==> src/rtl/mem_port_arbiter.sv <==
// Shares one single-ported memory between instruction fetch and the MEM stage.
// Data requests win unless fetch has been starved STARVE_LIMIT times in a row.
module mem_port_arbiter #(
   parameter int ADDR_W       = 9,
   parameter int WAIT_STATES  = 1,
   parameter int STARVE_LIMIT = 2
) (
   input  logic              clk,
   input  logic              reset,
   input  logic              if_req,
   input  logic [31:0]       if_addr,
   output logic              if_ready,
   output logic [31:0]       if_rdata,
   input  logic              dm_req,
   input  logic              dm_write,
   input  logic [31:0]       dm_addr,
   input  logic [31:0]       dm_wdata,
   input  logic [1:0]        dm_size,
   output logic              dm_ready,
   output logic [31:0]       dm_rdata,
   output logic              mem_en,
   output logic              mem_rw,
   output logic [ADDR_W-1:0] mem_addr,
   output logic [31:0]       mem_wdata,
   output logic [1:0]        mem_size,
   input  logic [31:0]       mem_rdata
);

   typedef enum logic [1:0] {IDLE, BUSY, RESP} state_t;

   localparam logic [2:0] WAIT_INIT = 3'(WAIT_STATES);
   localparam logic [2:0] LIMIT     = 3'(STARVE_LIMIT);

   state_t     state_reg;
   logic [2:0] wait_cnt_reg;
   logic [2:0] starve_cnt_reg;
   logic       owner_reg;      // 1 = data port owns the current access
   logic       grant_data;

   // Upper address bits are deliberately dropped (addresses wrap).
   logic unused_addr_bits;
   assign unused_addr_bits = ^{if_addr[31:ADDR_W], dm_addr[31:ADDR_W]};

   assign grant_data = dm_req && !(if_req && (starve_cnt_reg == LIMIT));

   always_ff @(posedge clk or posedge reset) begin
      if (reset) begin
         state_reg      <= IDLE;
         wait_cnt_reg   <= '0;
         starve_cnt_reg <= '0;
         owner_reg      <= 1'b0;
         if_ready       <= 1'b0;
         dm_ready       <= 1'b0;
         if_rdata       <= '0;
         dm_rdata       <= '0;
         mem_en         <= 1'b0;
         mem_rw         <= 1'b0;
         mem_addr       <= '0;
         mem_wdata      <= '0;
         mem_size       <= '0;
      end else begin
         case (state_reg)
            IDLE: begin
               if (if_req || dm_req) begin
                  state_reg    <= BUSY;
                  wait_cnt_reg <= WAIT_INIT;
                  owner_reg    <= grant_data;
                  mem_en       <= 1'b1;
                  if (grant_data) begin
                     mem_rw    <= dm_write;
                     mem_addr  <= dm_addr[ADDR_W-1:0];
                     mem_wdata <= dm_wdata;
                     mem_size  <= dm_size;
                     // Data only wins a contested grant below the limit, so no overflow here.
                     starve_cnt_reg <= if_req ? starve_cnt_reg + 3'd1 : 3'd0;
                  end else begin
                     mem_rw         <= 1'b0;
                     mem_addr       <= if_addr[ADDR_W-1:0];
                     mem_wdata      <= '0;
                     mem_size       <= 2'b10;
                     starve_cnt_reg <= 3'd0;
                  end
               end
            end
            BUSY: begin
               if (wait_cnt_reg == 3'd0) begin
                  if (!mem_rw) begin
                     if (owner_reg) dm_rdata <= mem_rdata;
                     else           if_rdata <= mem_rdata;
                  end
                  dm_ready  <= owner_reg;
                  if_ready  <= !owner_reg;
                  state_reg <= RESP;
                  mem_en    <= 1'b0;
                  mem_rw    <= 1'b0;
                  mem_addr  <= '0;
                  mem_wdata <= '0;
                  mem_size  <= '0;
               end else begin
                  wait_cnt_reg <= wait_cnt_reg - 3'd1;
               end
            end
            RESP: begin
               // Bubble cycle: requesters drop or renew before the next arbitration.
               if_ready  <= 1'b0;
               dm_ready  <= 1'b0;
               state_reg <= IDLE;
            end
            default: state_reg <= IDLE;
         endcase
      end
   end

endmodule

==> config.mk <==
export PLATFORM = ihp-sg13g2
export DESIGN_NAME = mem_port_arbiter
export DESIGN_NICKNAME = d
export VERILOG_FILES = /design/src/rtl/mem_port_arbiter.sv
export SDC_FILE = /design/constraint.sdc
export NUM_CORES = 1
export LEC_CHECK = 0
export ABC_AREA = 1
export BUFFER_PORTS_ARGS = -buffer_cell sg13g2_buf_2
export CAP_MARGIN = 30
export CORE_UTILIZATION = 45
export CTS_BUF_LIST = sg13g2_buf_4
export DETAILED_ROUTE_END_ITERATION = 7
export PLACE_DENSITY = 0.8
export SYNTH_ARGS = -nofsm -noshare
export SYNTH_HDL_FRONTEND = slang
export SYNTH_SLANG_ARGS = --single-unit
==> constraint.sdc <==
create_clock -name clk -period 2.3 [get_ports clk]
set_input_delay 0.23 -clock clk [delete_from_list [all_inputs] [get_ports clk]]
set_output_delay 0.23 -clock clk [all_outputs]
set_load 0.02 [all_outputs]
* After elaboration in Yosys (flattened, before gate mapping)
Index checks and enable logic that the tools add are counted.
Cells by class: add/sub/neg operators 2, $mul 0, divide/modulo/power cells 0, order comparisons 0, equality and inequality tests 6, shift-type cells 0, mux-type cells 30, bitwise gates (word level) 2, reduce and logical (&&, ||, !) cells 16
Operator list (number):
- 2-to-1 mux 32 bit | 3
- one-hot mux 32 bit (2 select lines) | 1
- 2-to-1 mux 9 bit | 3
- one-hot mux 9 bit (2 select lines) | 1
- 2-to-1 mux 3 bit | 4
- 2-to-1 mux 2 bit | 5
- one-hot mux 1 bit (2 select lines) | 4
- one-hot mux 2 bit (2 select lines) | 2
- AND reduction 4 bit | 2
- 2-to-1 mux 1 bit | 6
- inequality test 2 bit, second input constant | 3
- one-hot mux 3 bit (2 select lines) | 1
- AND reduction 2 bit | 3
- AND reduction 3 bit | 2
- nonzero test 2 bit | 2
- adder 3 x 1 -> 3 bit, second input constant | 1
- == test 3 x 2 -> 1 bit, second input constant | 1
- logical NOT 3 bit | 1
- subtractor 3 x 1 -> 3 bit, second input constant | 1
- == test 2 x 1 -> 1 bit, second input constant | 1
- == test 2 bit, second input constant | 1
- logical AND 1 bit | 2
- logical NOT 1 bit | 2
- logical NOT 2 bit | 1
- other kinds (2) | 3
Storage, ports and cells: flip-flop bits (word level) 120, bits in latches 0, bits in writable memories 0, memory bits (read-only) 0, output and inout port bits 111, word-level logic and storage cells 69, memories kept 0

* Logic depth before layout (Yosys ltp)
Gate-level depths: netlist (run 1).
word-level depth 7, depth in mapped cells 9

* Worst setup path before layout (run 1)
No wires, ideal clock.
path type register -> register, start register state_reg[0], end register dm_rdata[0], setup time 117 ps, arrival time 860 ps, slack 1323 ps, stages on the path, launching flop included 8, path buffers 1, clock period less this slack 977 ps, path through dfrbpq_1 nand2_2 inv_2 nand2_1 nor3_2 buf_8 nand2_1 nand2_1
Between the ends: cells in the longest elaborated chain, start to end 2
Ends and longest elaborated chain:
- from (decl) | RTL line 34 | state_t state_reg;
- from (signal assigned) | RTL line 48 | state_reg <= IDLE;
- from (signal assigned) | RTL line 65 | state_reg <= BUSY;
- from (signal assigned) | RTL line 93 | state_reg <= RESP;
- == test 2 x 1 -> 1 bit | RTL line 62 | case (state_reg)
- AND reduction 4 bit (no source line)
- to (signal assigned) | RTL line 88 | if (owner_reg) dm_rdata <= mem_rdata;
- to (decl) | RTL line 20 | output logic [31:0] dm_rdata,
Every way passes these cells. A chain may end at the register's enable or synchronous reset.

* Worst setup path after layout (run 1)
start register starve_cnt_reg[0], end register mem_wdata[9]
Between the ends: cells in the longest elaborated chain, start to end 7
Ends and longest elaborated chain:
- from (decl) | RTL line 36 | logic [2:0] starve_cnt_reg;
- from (signal assigned) | RTL line 75 | starve_cnt_reg <= if_req ? starve_cnt_reg + 3'd1 : 3'd0;
- == test 3 x 2 -> 1 bit | RTL line 44 | assign grant_data = dm_req && !(if_req && (starve_cnt_reg == LIMIT));
- logical AND 1 bit | RTL line 44
- logical NOT 1 bit | RTL line 44
- logical AND 1 bit | RTL line 44
- 2-to-1 mux 32 bit | RTL line 69 | if (grant_data) begin
- 2-to-1 mux 32 bit | RTL line 64 | if (if_req || dm_req) begin
- one-hot mux 32 bit (2 select lines) | RTL line 62
- to (signal assigned) | RTL line 72 | mem_wdata <= dm_wdata;
- to (decl) | RTL line 24 | output logic [31:0] mem_wdata,
Every way passes these cells. The select of a mux whose other input is x is not followed.

==> results.yml, run 1 <==
sta:
  hold_violations: 0
  period_share: 0.641
  min_period_ps: 1470
  worst_slew_pin_slew_ps: 466
  whs_ps: 28.2
  drv_fanout: 1
  fin_tns_setup_ps: 0
  finalMaxSlewViolations: 0
  timing.final.ws_setup_ps: 827
  fin_skew_ps: 11.7
  rsz0062_at_grt: "no"
  fmax_mhz: 679
  relSlewSlack: 0.814
  setup_viol: 0
placement:
  hpwl_um: 16900
  routabilityCongestion: 0.595
  dpl_cell_area_um2: 11300
  portBuffers: 199
  dp_slack_ps: 749
status:
  outcome: "complete, but fails checks"
  violations: "fanout limit"
critical_path:
  worstPathRequired_ps: 2530
  crit_fanout: 7
  worstRegToRegCells: 9
  r2r_slack_ps: 830
  critPathKind: "reg -> reg"
  rr_endpoint: "mem_wdata[9]$_DFFE_PP0P_"
  worstPathArrival_ps: 1710
  cp-start-kind: "flip-flop"
  crit_path_end_kind: "flip-flop"
  r2r-start: "starve_cnt_reg[0]$_DFFE_PP0P_"
synthesis:
  synth_warnings: 1
  yosys_register_bits: 120
  yosysTopAreaCellShare: 0.627
  synthTopCellsByArea: "dfrbpq_1 (63%), nand2_1 (18%), nand3_1 (5.1%), o21ai_1 (3.9%), inv_1 (3.7%)"
  syn_area_per_cell_um2: 16.3
  netlist_area_um2: 9380
  ys_seq_area_frac: 0.627
  synth_cell_type_count: 20
  synth_top_area_cell: "dfrbpq_1"
  synth_cells: 575
  syn_nets: 710
route:
  initialDrtViolationCount: 222
  avgViaCountPerCell: 5.26
  ant_nets: 0
  wirelength_um: 21600
  post_drt_wl_per_cell_um: 24.8
  wl_metal2_um: 11000
  drc_errors: 0
  wl_metal3_um: 10100
  first_pass_iters: 4
  route.metal4.wl_um: 474
  vias: 4574
cts:
  cts_tree: "done"
  cts-root-buf: "buf_4"
  clock_latency_ps: 370
  cts_buffers: 49
  path_clk_slew_ps: 40
  htree_levels: 5
  cts_sinks: 120
  clockBufferDepth: 3
  cts_setup_buffers: 0
cells_and_area:
  final_cell_mix: "nand2_1 (238), buf_2 (202), dfrbpq_1 (120), inv_1 (70)"
  stdcell_area_um2: 12200
  fin_util: 0.608
  reg_top3: "dm_rdata (32), if_rdata (32), mem_wdata (32)"
  final_common_cell: "nand2_1"
  seq_area_um2: 5880
  nFillCells: 1064
  antennaDiodeCount: 0
  area_delta_synth_final_pct: 30.5
  multi_input_area_um2: 2860
  drive_gt1_frac: 0.300
  nNetsFinal: 998
power_and_ir_drop:
  p_leak_nw: 567
  clkPwrFrac: 0.161
  p_int_mw: 5.90
  p_sw_mw: 2.52
  switching_share: 0.299
  sequentialPowerShare: 0.534
  combPwrFrac: 0.305
  powerDensity_nw_per_um2: 687
  vdd_drop_max_uv: 11300
die:
  die_height_um: 179
  start_util: 0.466
  num_io_pins: 246
  fp-row-count: 37
  die_area_um2: 32200
  fp.dieW_um: 179
  nWellTaps: 0
  core_um2: 20100
run:
  cap_viol_max_count: 0
global_route:
  grt_max_degree: 17
  grt_pass1_vias: 4873
  overflow: 0
  antenna_found_initial: 0
  grt_pass1_wl_um: 32400
  track_usage: 0.0882
worst_hold_path:
  min_to: "mem_wdata[23]$_DFFE_PP0P_"
  holdPathStages: 3
  min_from: "dm_wdata[23]"
  hold_path.class: "in -> reg"
## cell type report
| type | instances | area share |
|---|---|---|
| Sequential cell | 120 | 0.480 |
| Multi-Input combinational cell | 361 | 0.234 |
| Timing Repair Buffer | 265 | 0.194 |
| Clock buffer | 49 | 0.0581 |
| Inverter | 66 | 0.0299 |
| Clock inverter | 8 | 0.00356 |
## critical path: stages, from the launching register on
cell and delay (ps):
dfrbpq_1 220, nor2_1 60, nand2_1 100, nand2_1 170, nor2_1 130, buf_1 200, buf_1 170, buf_1 170
nand2_1 70, o21ai_1 50
## per-layer routing
metal   GRT usage  vias to the layer above  share of wire
Metal3      0.146                       83           0.47
Metal5          0                        -              0
Metal1          -                     2453              -
Metal4          0                        0          0.022
Metal2      0.213                     2038           0.51
## worst max-delay path by stage
stage                                        from                        end  depth (start not counted)
CTS                   wait_cnt_reg[0]$_DFFE_PP0P_    dm_rdata[6]$_DFFE_PP0P_                          7
floorplan                                   reset    dm_rdata[0]$_DFFE_PP0P_                          1
global route          wait_cnt_reg[0]$_DFFE_PP0P_    dm_rdata[4]$_DFFE_PP0P_                          7
detailed placement                         if_req   mem_wdata[9]$_DFFE_PP0P_                         11
finish              starve_cnt_reg[0]$_DFFE_PP0P_   mem_wdata[9]$_DFFE_PP0P_                          9
global placement                           if_req  mem_wdata[14]$_DFFE_PP0P_                         11
## cells in the mapped netlist
cell type  number
a21o_1          2
a21oi_1         3
buf_1          13
buf_2          12
buf_8           3
dfrbpq_1      120
inv_1          63
inv_2           3
nand2_1       238
nand2_2         3
nand2b_1        2
nand3_1        53
nand4_1         1
nor2_1         11
nor2_2          1
nor2b_1         2
nor3_1          1
nor3_2          2
o21ai_1        40
xnor2_1         2
## repair_timing
action	in CTS	in global routing
setup endpoints to repair	0	0
endpoints found under the hold margin	0	10
resized for setup	0	0
hold buffers	0	10
## power groups by stage
stage          registers, mW  logic (mW)  clock network (mW)
2_1_floorplan           4.98       0.976                   0
3_3_place_gp            4.50        2.53                   0
3_5_place_dp            4.52        2.58                   0
4_1_cts                 4.50        2.59                1.37
5_1_grt                 4.57        2.83                1.47
6_report                4.49        2.57                1.35
## per-stage QoR
stage,std cells,total power [mW]
after floorplan,575,5.95
after global placement,802,7.02
after detailed placement,802,7.10
after CTS,859,8.46
after global routing,869,8.87
final,869,8.42
## logic make-up (layout without fill, tap and decap cells)
group | Yosys count | in the layout | synth area share
compound gates | 45 | 45 | 0.0443
xor+xnor | 2 | 2 | 0.00309
buf+inv | 94 | 388 | 0.0681
flops | 120 | 120 | 0.627
simple gates | 314 | 314 | 0.258
No activity file was read; power rests on OpenSTA's default activity.
==> run 2, diff against run 1 <==
ABC_AREA = 0   (was 1)
CORE_UTILIZATION = 49   (was 45)
PLACE_DENSITY = 0.83   (was 0.8)
clock period = 1.45 ns   (was 2.3 ns; I/O delays follow)
==> results.yml, run 2 <==
cts:
  path_clk_slew_ps: 40
  cts_tree: "done"
  cts_buffers: 49
  htree_levels: 5
  clock_latency_ps: 380
  cts_sinks: 120
  cts_setup_buffers: 0
  cts-root-buf: "buf_4"
  clockBufferDepth: 3
power_and_ir_drop:
  power_mw: 14.1
  p_leak_nw: 420
  powerDensity_nw_per_um2: 1060
  vdd_drop_max_uv: 12300
cells_and_area:
  nFillCells: 682
  nNetsFinal: 921
  stdcell_area_um2: 13300
  area_delta_synth_final_pct: 46.5
  reg_top3: "dm_rdata (32), if_rdata (32), mem_wdata (32)"
  antennaDiodeCount: 0
  multi_input_area_um2: 2800
  drive_gt1_frac: 0.333
  seq_area_um2: 5880
  final_cell_mix: "buf_2 (209), dfrbpq_1 (120), nand3_1 (110), dlygate4sd3_1 (87), mux2_1 (65)"
  fin_cells: 792
  final_common_cell: "buf_2"
  fin_util: 0.742
critical_path:
  crit_slowest_cell: "dfrbpq_1"
  crit_path_end_kind: "flip-flop"
  worstRegToRegCells: 7
  crit_top_cell: "buf_1"
  crit_path_cell_trace: "nor3_1 > nand2b_1 > buf_2 > buf_1 > buf_1 > buf_1 > a21o_1"
  critPathKind: "reg -> reg"
  cp-start-kind: "flip-flop"
  crit_fanout: 7
  max_stage_delay_ps: 210
  rr_endpoint: "mem_en$_DFFE_PP0P_"
  worstPathRequired_ps: 1700
  worstPathArrival_ps: 1590
  r2r-start: "wait_cnt_reg[0]$_DFFE_PP0P_"
  crit_family: "buffers and inverters"
  r2r_slack_ps: 120
  path_buf_inv: 4
synthesis:
  netlist_area_um2: 9070
  yosys_register_bits: 120
  synth_cell_type_count: 23
  syn_area_per_cell_um2: 22.2
  muxShareOfSynthArea: 0.130
  synth_warnings: 1
  yosys.cell_count.top_type: "dfrbpq_1"
  ys_seq_area_frac: 0.648
  synthTopCellsByCount: "dfrbpq_1 (120), nand3_1 (110), mux2_1 (65)"
  yosysTopAreaCellShare: 0.648
  yosys.area_share.simple: 0.167
  synth_xor_area_frac: 0
  synthTopCellsByArea: "dfrbpq_1 (65%), mux2_1 (13%), nand3_1 (11%), nand2_1 (3.1%), buf_1 (1.8%)"
  synth_cells: 408
  synth_top_area_cell: "dfrbpq_1"
  synth_comb_area_leader: "simple AND/OR/NAND/NOR gates"
  ys.flop_type: "dfrbpq_1"
  synth_compound_area_frac: 0.0120
  syn_nets: 543
sta:
  relSlewSlack: 0.886
  timing.final.ws_setup_ps: 117
  worst_slew_pin_slew_ps: 287
  hold_violations: 0
  fin_tns_setup_ps: 0
  setup_viol: 0
  fin_skew_ps: 17.1
  min_period_ps: 1330
  fmax_mhz: 750
  period_share: 0.920
  rsz0062_at_grt: "no"
  whs_ps: 218
  drv_fanout: 1
  finalMaxSlewViolations: 0
placement:
  dpl.cell_count: 648
  dp_slack_ps: 102
  hpwl_um: 16200
  dpl_cell_area_um2: 11100
  portBuffers: 199
  routabilityCongestion: 0.587
route:
  ant_nets: 0
  wirelength_um: 25200
  first_pass_iters: 4
  drc_errors: 0
  initialDrtViolationCount: 314
  vias: 4755
  post_drt_wl_per_cell_um: 31.9
  avgViaCountPerCell: 6.00
global_route:
  grt_max_degree: 17
  grt_pass1_vias: 4883
  overflow: 0
  grt_pass1_wl_um: 37300
  antenna_found_initial: 0
  track_usage: 0.115
run:
  cap_viol_max_count: 0
die:
  die_area_um2: 29300
  start_util: 0.507
  num_io_pins: 246
  die_height_um: 171
  core_um2: 17900
  fp-row-count: 35
  fp.dieW_um: 171
  nWellTaps: 0
worst_hold_path:
  hold_path.class: "in -> async"
status:
  violations: "fanout limit"
  outcome: "complete, but fails checks"
## run 2: cell types whose count changed after synthesis, moves of 3 or more
cell,delta
buf_8,+3
nand3_1,+57
nand2_1,-199
nor2_1,-7
inv_1,-58
o21ai_1,-33
nor3_1,+3
buf_2,-9
buf_1,+9
nand2_2,-3
mux2_1,+65
## run 2: area by class of cell
| class | count | share of cell area |
|---|---|---|
| flip-flops and latches | 120 | 0.442 |
| multi-input cells | 249 | 0.211 |
| clock inverters | 8 | 0.00328 |
| repair buffers | 360 | 0.287 |
| inverters | 6 | 0.00273 |
| clock buffers | 49 | 0.0535 |
## run 2: repair_timing
item / CTS / global route
hold buffers: 85 / 2
endpoints found under the hold margin: 108 / 1
endpoints found under the setup margin: 0 / 5
gates resized for setup: 0 / 1
## run 2: power by group
group          switching, mW  internal, mW
registers              0.630          6.68
logic                   2.52          2.06
clock network          0.952          1.25
## run 2: cell families after synthesis
kind of cell | count (synthesis)
flops | 120
compound gates | 11
buf+inv | 39
mux | 65
simple gates | 173
## run 2: routing by layer
| layer | up-vias | part of all wire | global-route usage | wire length (um) |
|---|---|---|---|---|
| Metal1 | 2290 | - | - | - |
| Metal2 | 2248 | 0.55 | 0.310 | 13800 |
| Metal3 | 217 | 0.40 | 0.159 | 10100 |
| Metal4 | 0 | 0.053 | 0.00701 | 1350 |
| Metal5 | - | 0 | 0 | 0 |
## run 2: tightest hold or removal path, delay by kind of cell
kind | cells | cell delay (ps)
buffers and inverters | 3 | 320
## run 2: worst max-delay path by stage
stage	from	to	slack, ps	depth (start not counted)
finish	wait_cnt_reg[0]$_DFFE_PP0P_	mem_en$_DFFE_PP0P_	120	7
global route	wait_cnt_reg[0]$_DFFE_PP0P_	mem_size[0]$_DFFE_PP0P_	20	8
CTS	state_reg[1]$_DFFE_PP0P_	mem_wdata[0]$_DFFE_PP0P_	100	8
detailed placement	wait_cnt_reg[0]$_DFFE_PP0P_	mem_en$_DFFE_PP0P_	100	7
global placement	state_reg[1]$_DFFE_PP0P_	mem_wdata[0]$_DFFE_PP0P_	170	8
floorplan	reset	dm_rdata[0]$_DFFE_PP0P_	40	1
==> run 3, diff against run 2 <==
CORE_UTILIZATION = 50   (was 49)
PLACE_DENSITY = 0.85   (was 0.83)
clock period = 1.63 ns   (was 1.45 ns; I/O delays follow)
==> results.yml, run 3 (synthesis gave the netlist of run 2 again) <==
cells_and_area:
  seq_area_um2: 5880
  fin_cells: 785
  final_common_cell: "buf_2"
  nFillCells: 651
  drive_gt1_frac: 0.331
  reg_top3: "dm_rdata (32), if_rdata (32), mem_wdata (32)"
  area_delta_synth_final_pct: 45.9
  antennaDiodeCount: 0
  nNetsFinal: 914
  final_cell_mix: "buf_2 (204), dfrbpq_1 (120), nand3_1 (110), dlygate4sd3_1 (87), mux2_1 (65)"
  multi_input_area_um2: 2810
cts:
  htree_levels: 5
  cts_setup_buffers: 0
  cts-root-buf: "buf_4"
  clockBufferDepth: 3
  clock_latency_ps: 370
  cts_buffers: 49
  cts_sinks: 120
  path_clk_slew_ps: 40
  cts_tree: "done"
die:
  fp.dieW_um: 170
  die_height_um: 170
  core_um2: 17800
  start_util: 0.510
  die_area_um2: 28800
  nWellTaps: 0
  num_io_pins: 246
  fp-row-count: 35
critical_path:
  max_stage_delay_ps: 240
  crit_path_end_kind: "flip-flop"
  worstRegToRegCells: 7
  crit_slowest_cell: "buf_1"
  startpoint: "wait_cnt_reg[0]$_DFFE_PP0P_"
  cp-start-kind: "flip-flop"
  r2r-start: "wait_cnt_reg[0]$_DFFE_PP0P_"
  worstPathArrival_ps: 1670
  crit_top_cell: "buf_1"
  worstPathRequired_ps: 1880
  crit_fanout: 8
  crit_path_cell_trace: "nor3_1 > nand2b_2 > inv_2 > nand3b_1 > buf_1 > buf_1 > mux2_1"
  critPathKind: "reg -> reg"
power_and_ir_drop:
  power_mw: 12.5
  powerDensity_nw_per_um2: 944
  switching_share: 0.289
  vdd_drop_max_uv: 12300
  combPwrFrac: 0.323
  sequentialPowerShare: 0.519
  clkPwrFrac: 0.157
  p_int_mw: 8.89
  p_sw_mw: 3.60
  p_leak_nw: 420
placement:
  routabilityCongestion: 0.582
  portBuffers: 199
  hpwl_um: 16100
  dp_slack_ps: 191
  dpl.cell_count: 641
global_route:
  track_usage: 0.112
  grt_max_degree: 17
  grt_pass1_wl_um: 36100
  grt_pass1_vias: 4782
  overflow: 0
  antenna_found_initial: 0
route:
  wirelength_um: 24200
  drc_errors: 0
  avgViaCountPerCell: 5.82
  vias: 4572
  post_drt_wl_per_cell_um: 30.9
  ant_nets: 0
  initialDrtViolationCount: 292
  first_pass_iters: 4
sta:
  hold_violations: 0
  fmax_mhz: 703
  drv_fanout: 1
  rsz0062_at_grt: "no"
  period_share: 0.873
  finalMaxSlewViolations: 0
  min_period_ps: 1420
  fin_tns_setup_ps: 0
  relSlewSlack: 0.833
  worst_slew_pin_slew_ps: 420
  setup_viol: 0
  timing.final.ws_setup_ps: 207
  fin_skew_ps: 12.1
run:
  cap_viol_max_count: 0
status:
  outcome: "complete, but fails checks"
  violations: "fanout limit"
worst_hold_path:
  hold_path.class: "in -> async"
==> run 3: worst paths after layout <==
path                                       endpoint  slack, ps
min                         if_rdata[3]$_DFFE_PP0P_         40
max reg2reg                dm_rdata[13]$_DFFE_PP0P_        210
max                        dm_rdata[13]$_DFFE_PP0P_        210
min in group clk               dm_ready$_DFFE_PP0P_        290
max in group asynchronous   if_rdata[5]$_DFFE_PP0P_       1050
min reg2reg                    dm_ready$_DFFE_PP0P_        290
==> run 3: metal layers <==
metal / up-vias / wire (um) / track usage
Metal3: 128 / 10400 / 0.169
Metal1: 2272 / - / -
Metal2: 2172 / 13200 / 0.289
Metal4: 0 / 637 / 0.00364
Metal5: - / 0 / 0
==> run 3: area by class of cell <==
cell class | count | share of cell area
clock buffers | 49 | 0.0537
clock inverters | 8 | 0.00329
inverters | 6 | 0.00274
multi-input cells | 249 | 0.212
flip-flops and latches | 120 | 0.444
repair buffers | 353 | 0.284
==> run 3: power groups by stage <==
stage	Sequential, mW	Combinational (mW)	Clock [mW]
6_report	6.48	4.04	1.97
2_1_floorplan	7.12	1.57	0
4_1_cts	6.47	3.98	1.95
5_1_grt	6.60	4.30	2.14
3_5_place_dp	6.50	3.83	0
3_3_place_gp	6.44	3.73	0
==> run 3: worst max-delay path: cells and delay by family, from the launching register on <==
| kind | cells | cell delay, ps |
|---|---|---|
| buffers and inverters | 3 | 470 |
| and+or+nand+nor | 3 | 430 |
| DFF | 1 | 210 |
| muxes | 1 | 200 |
==> run 3: metrics by stage <==
stage	util	hold slack, ps	instance area (um^2)
5_1_grt	0.744	9.71	13200
4_1_cts	0.740	3.31	13200
3_3_place_gp	0.622	278	11100
6_report	0.744	35.9	13200
2_1_floorplan	-	260	9070
3_5_place_dp	0.622	281	11100
==> run 3: repair_timing <==
item                                    4_1_cts  5_1_grt
gates resized for setup                       0        1
hold buffers                                 82        5
endpoints found under the hold margin        98        7
endpoints found under the setup margin        0        1
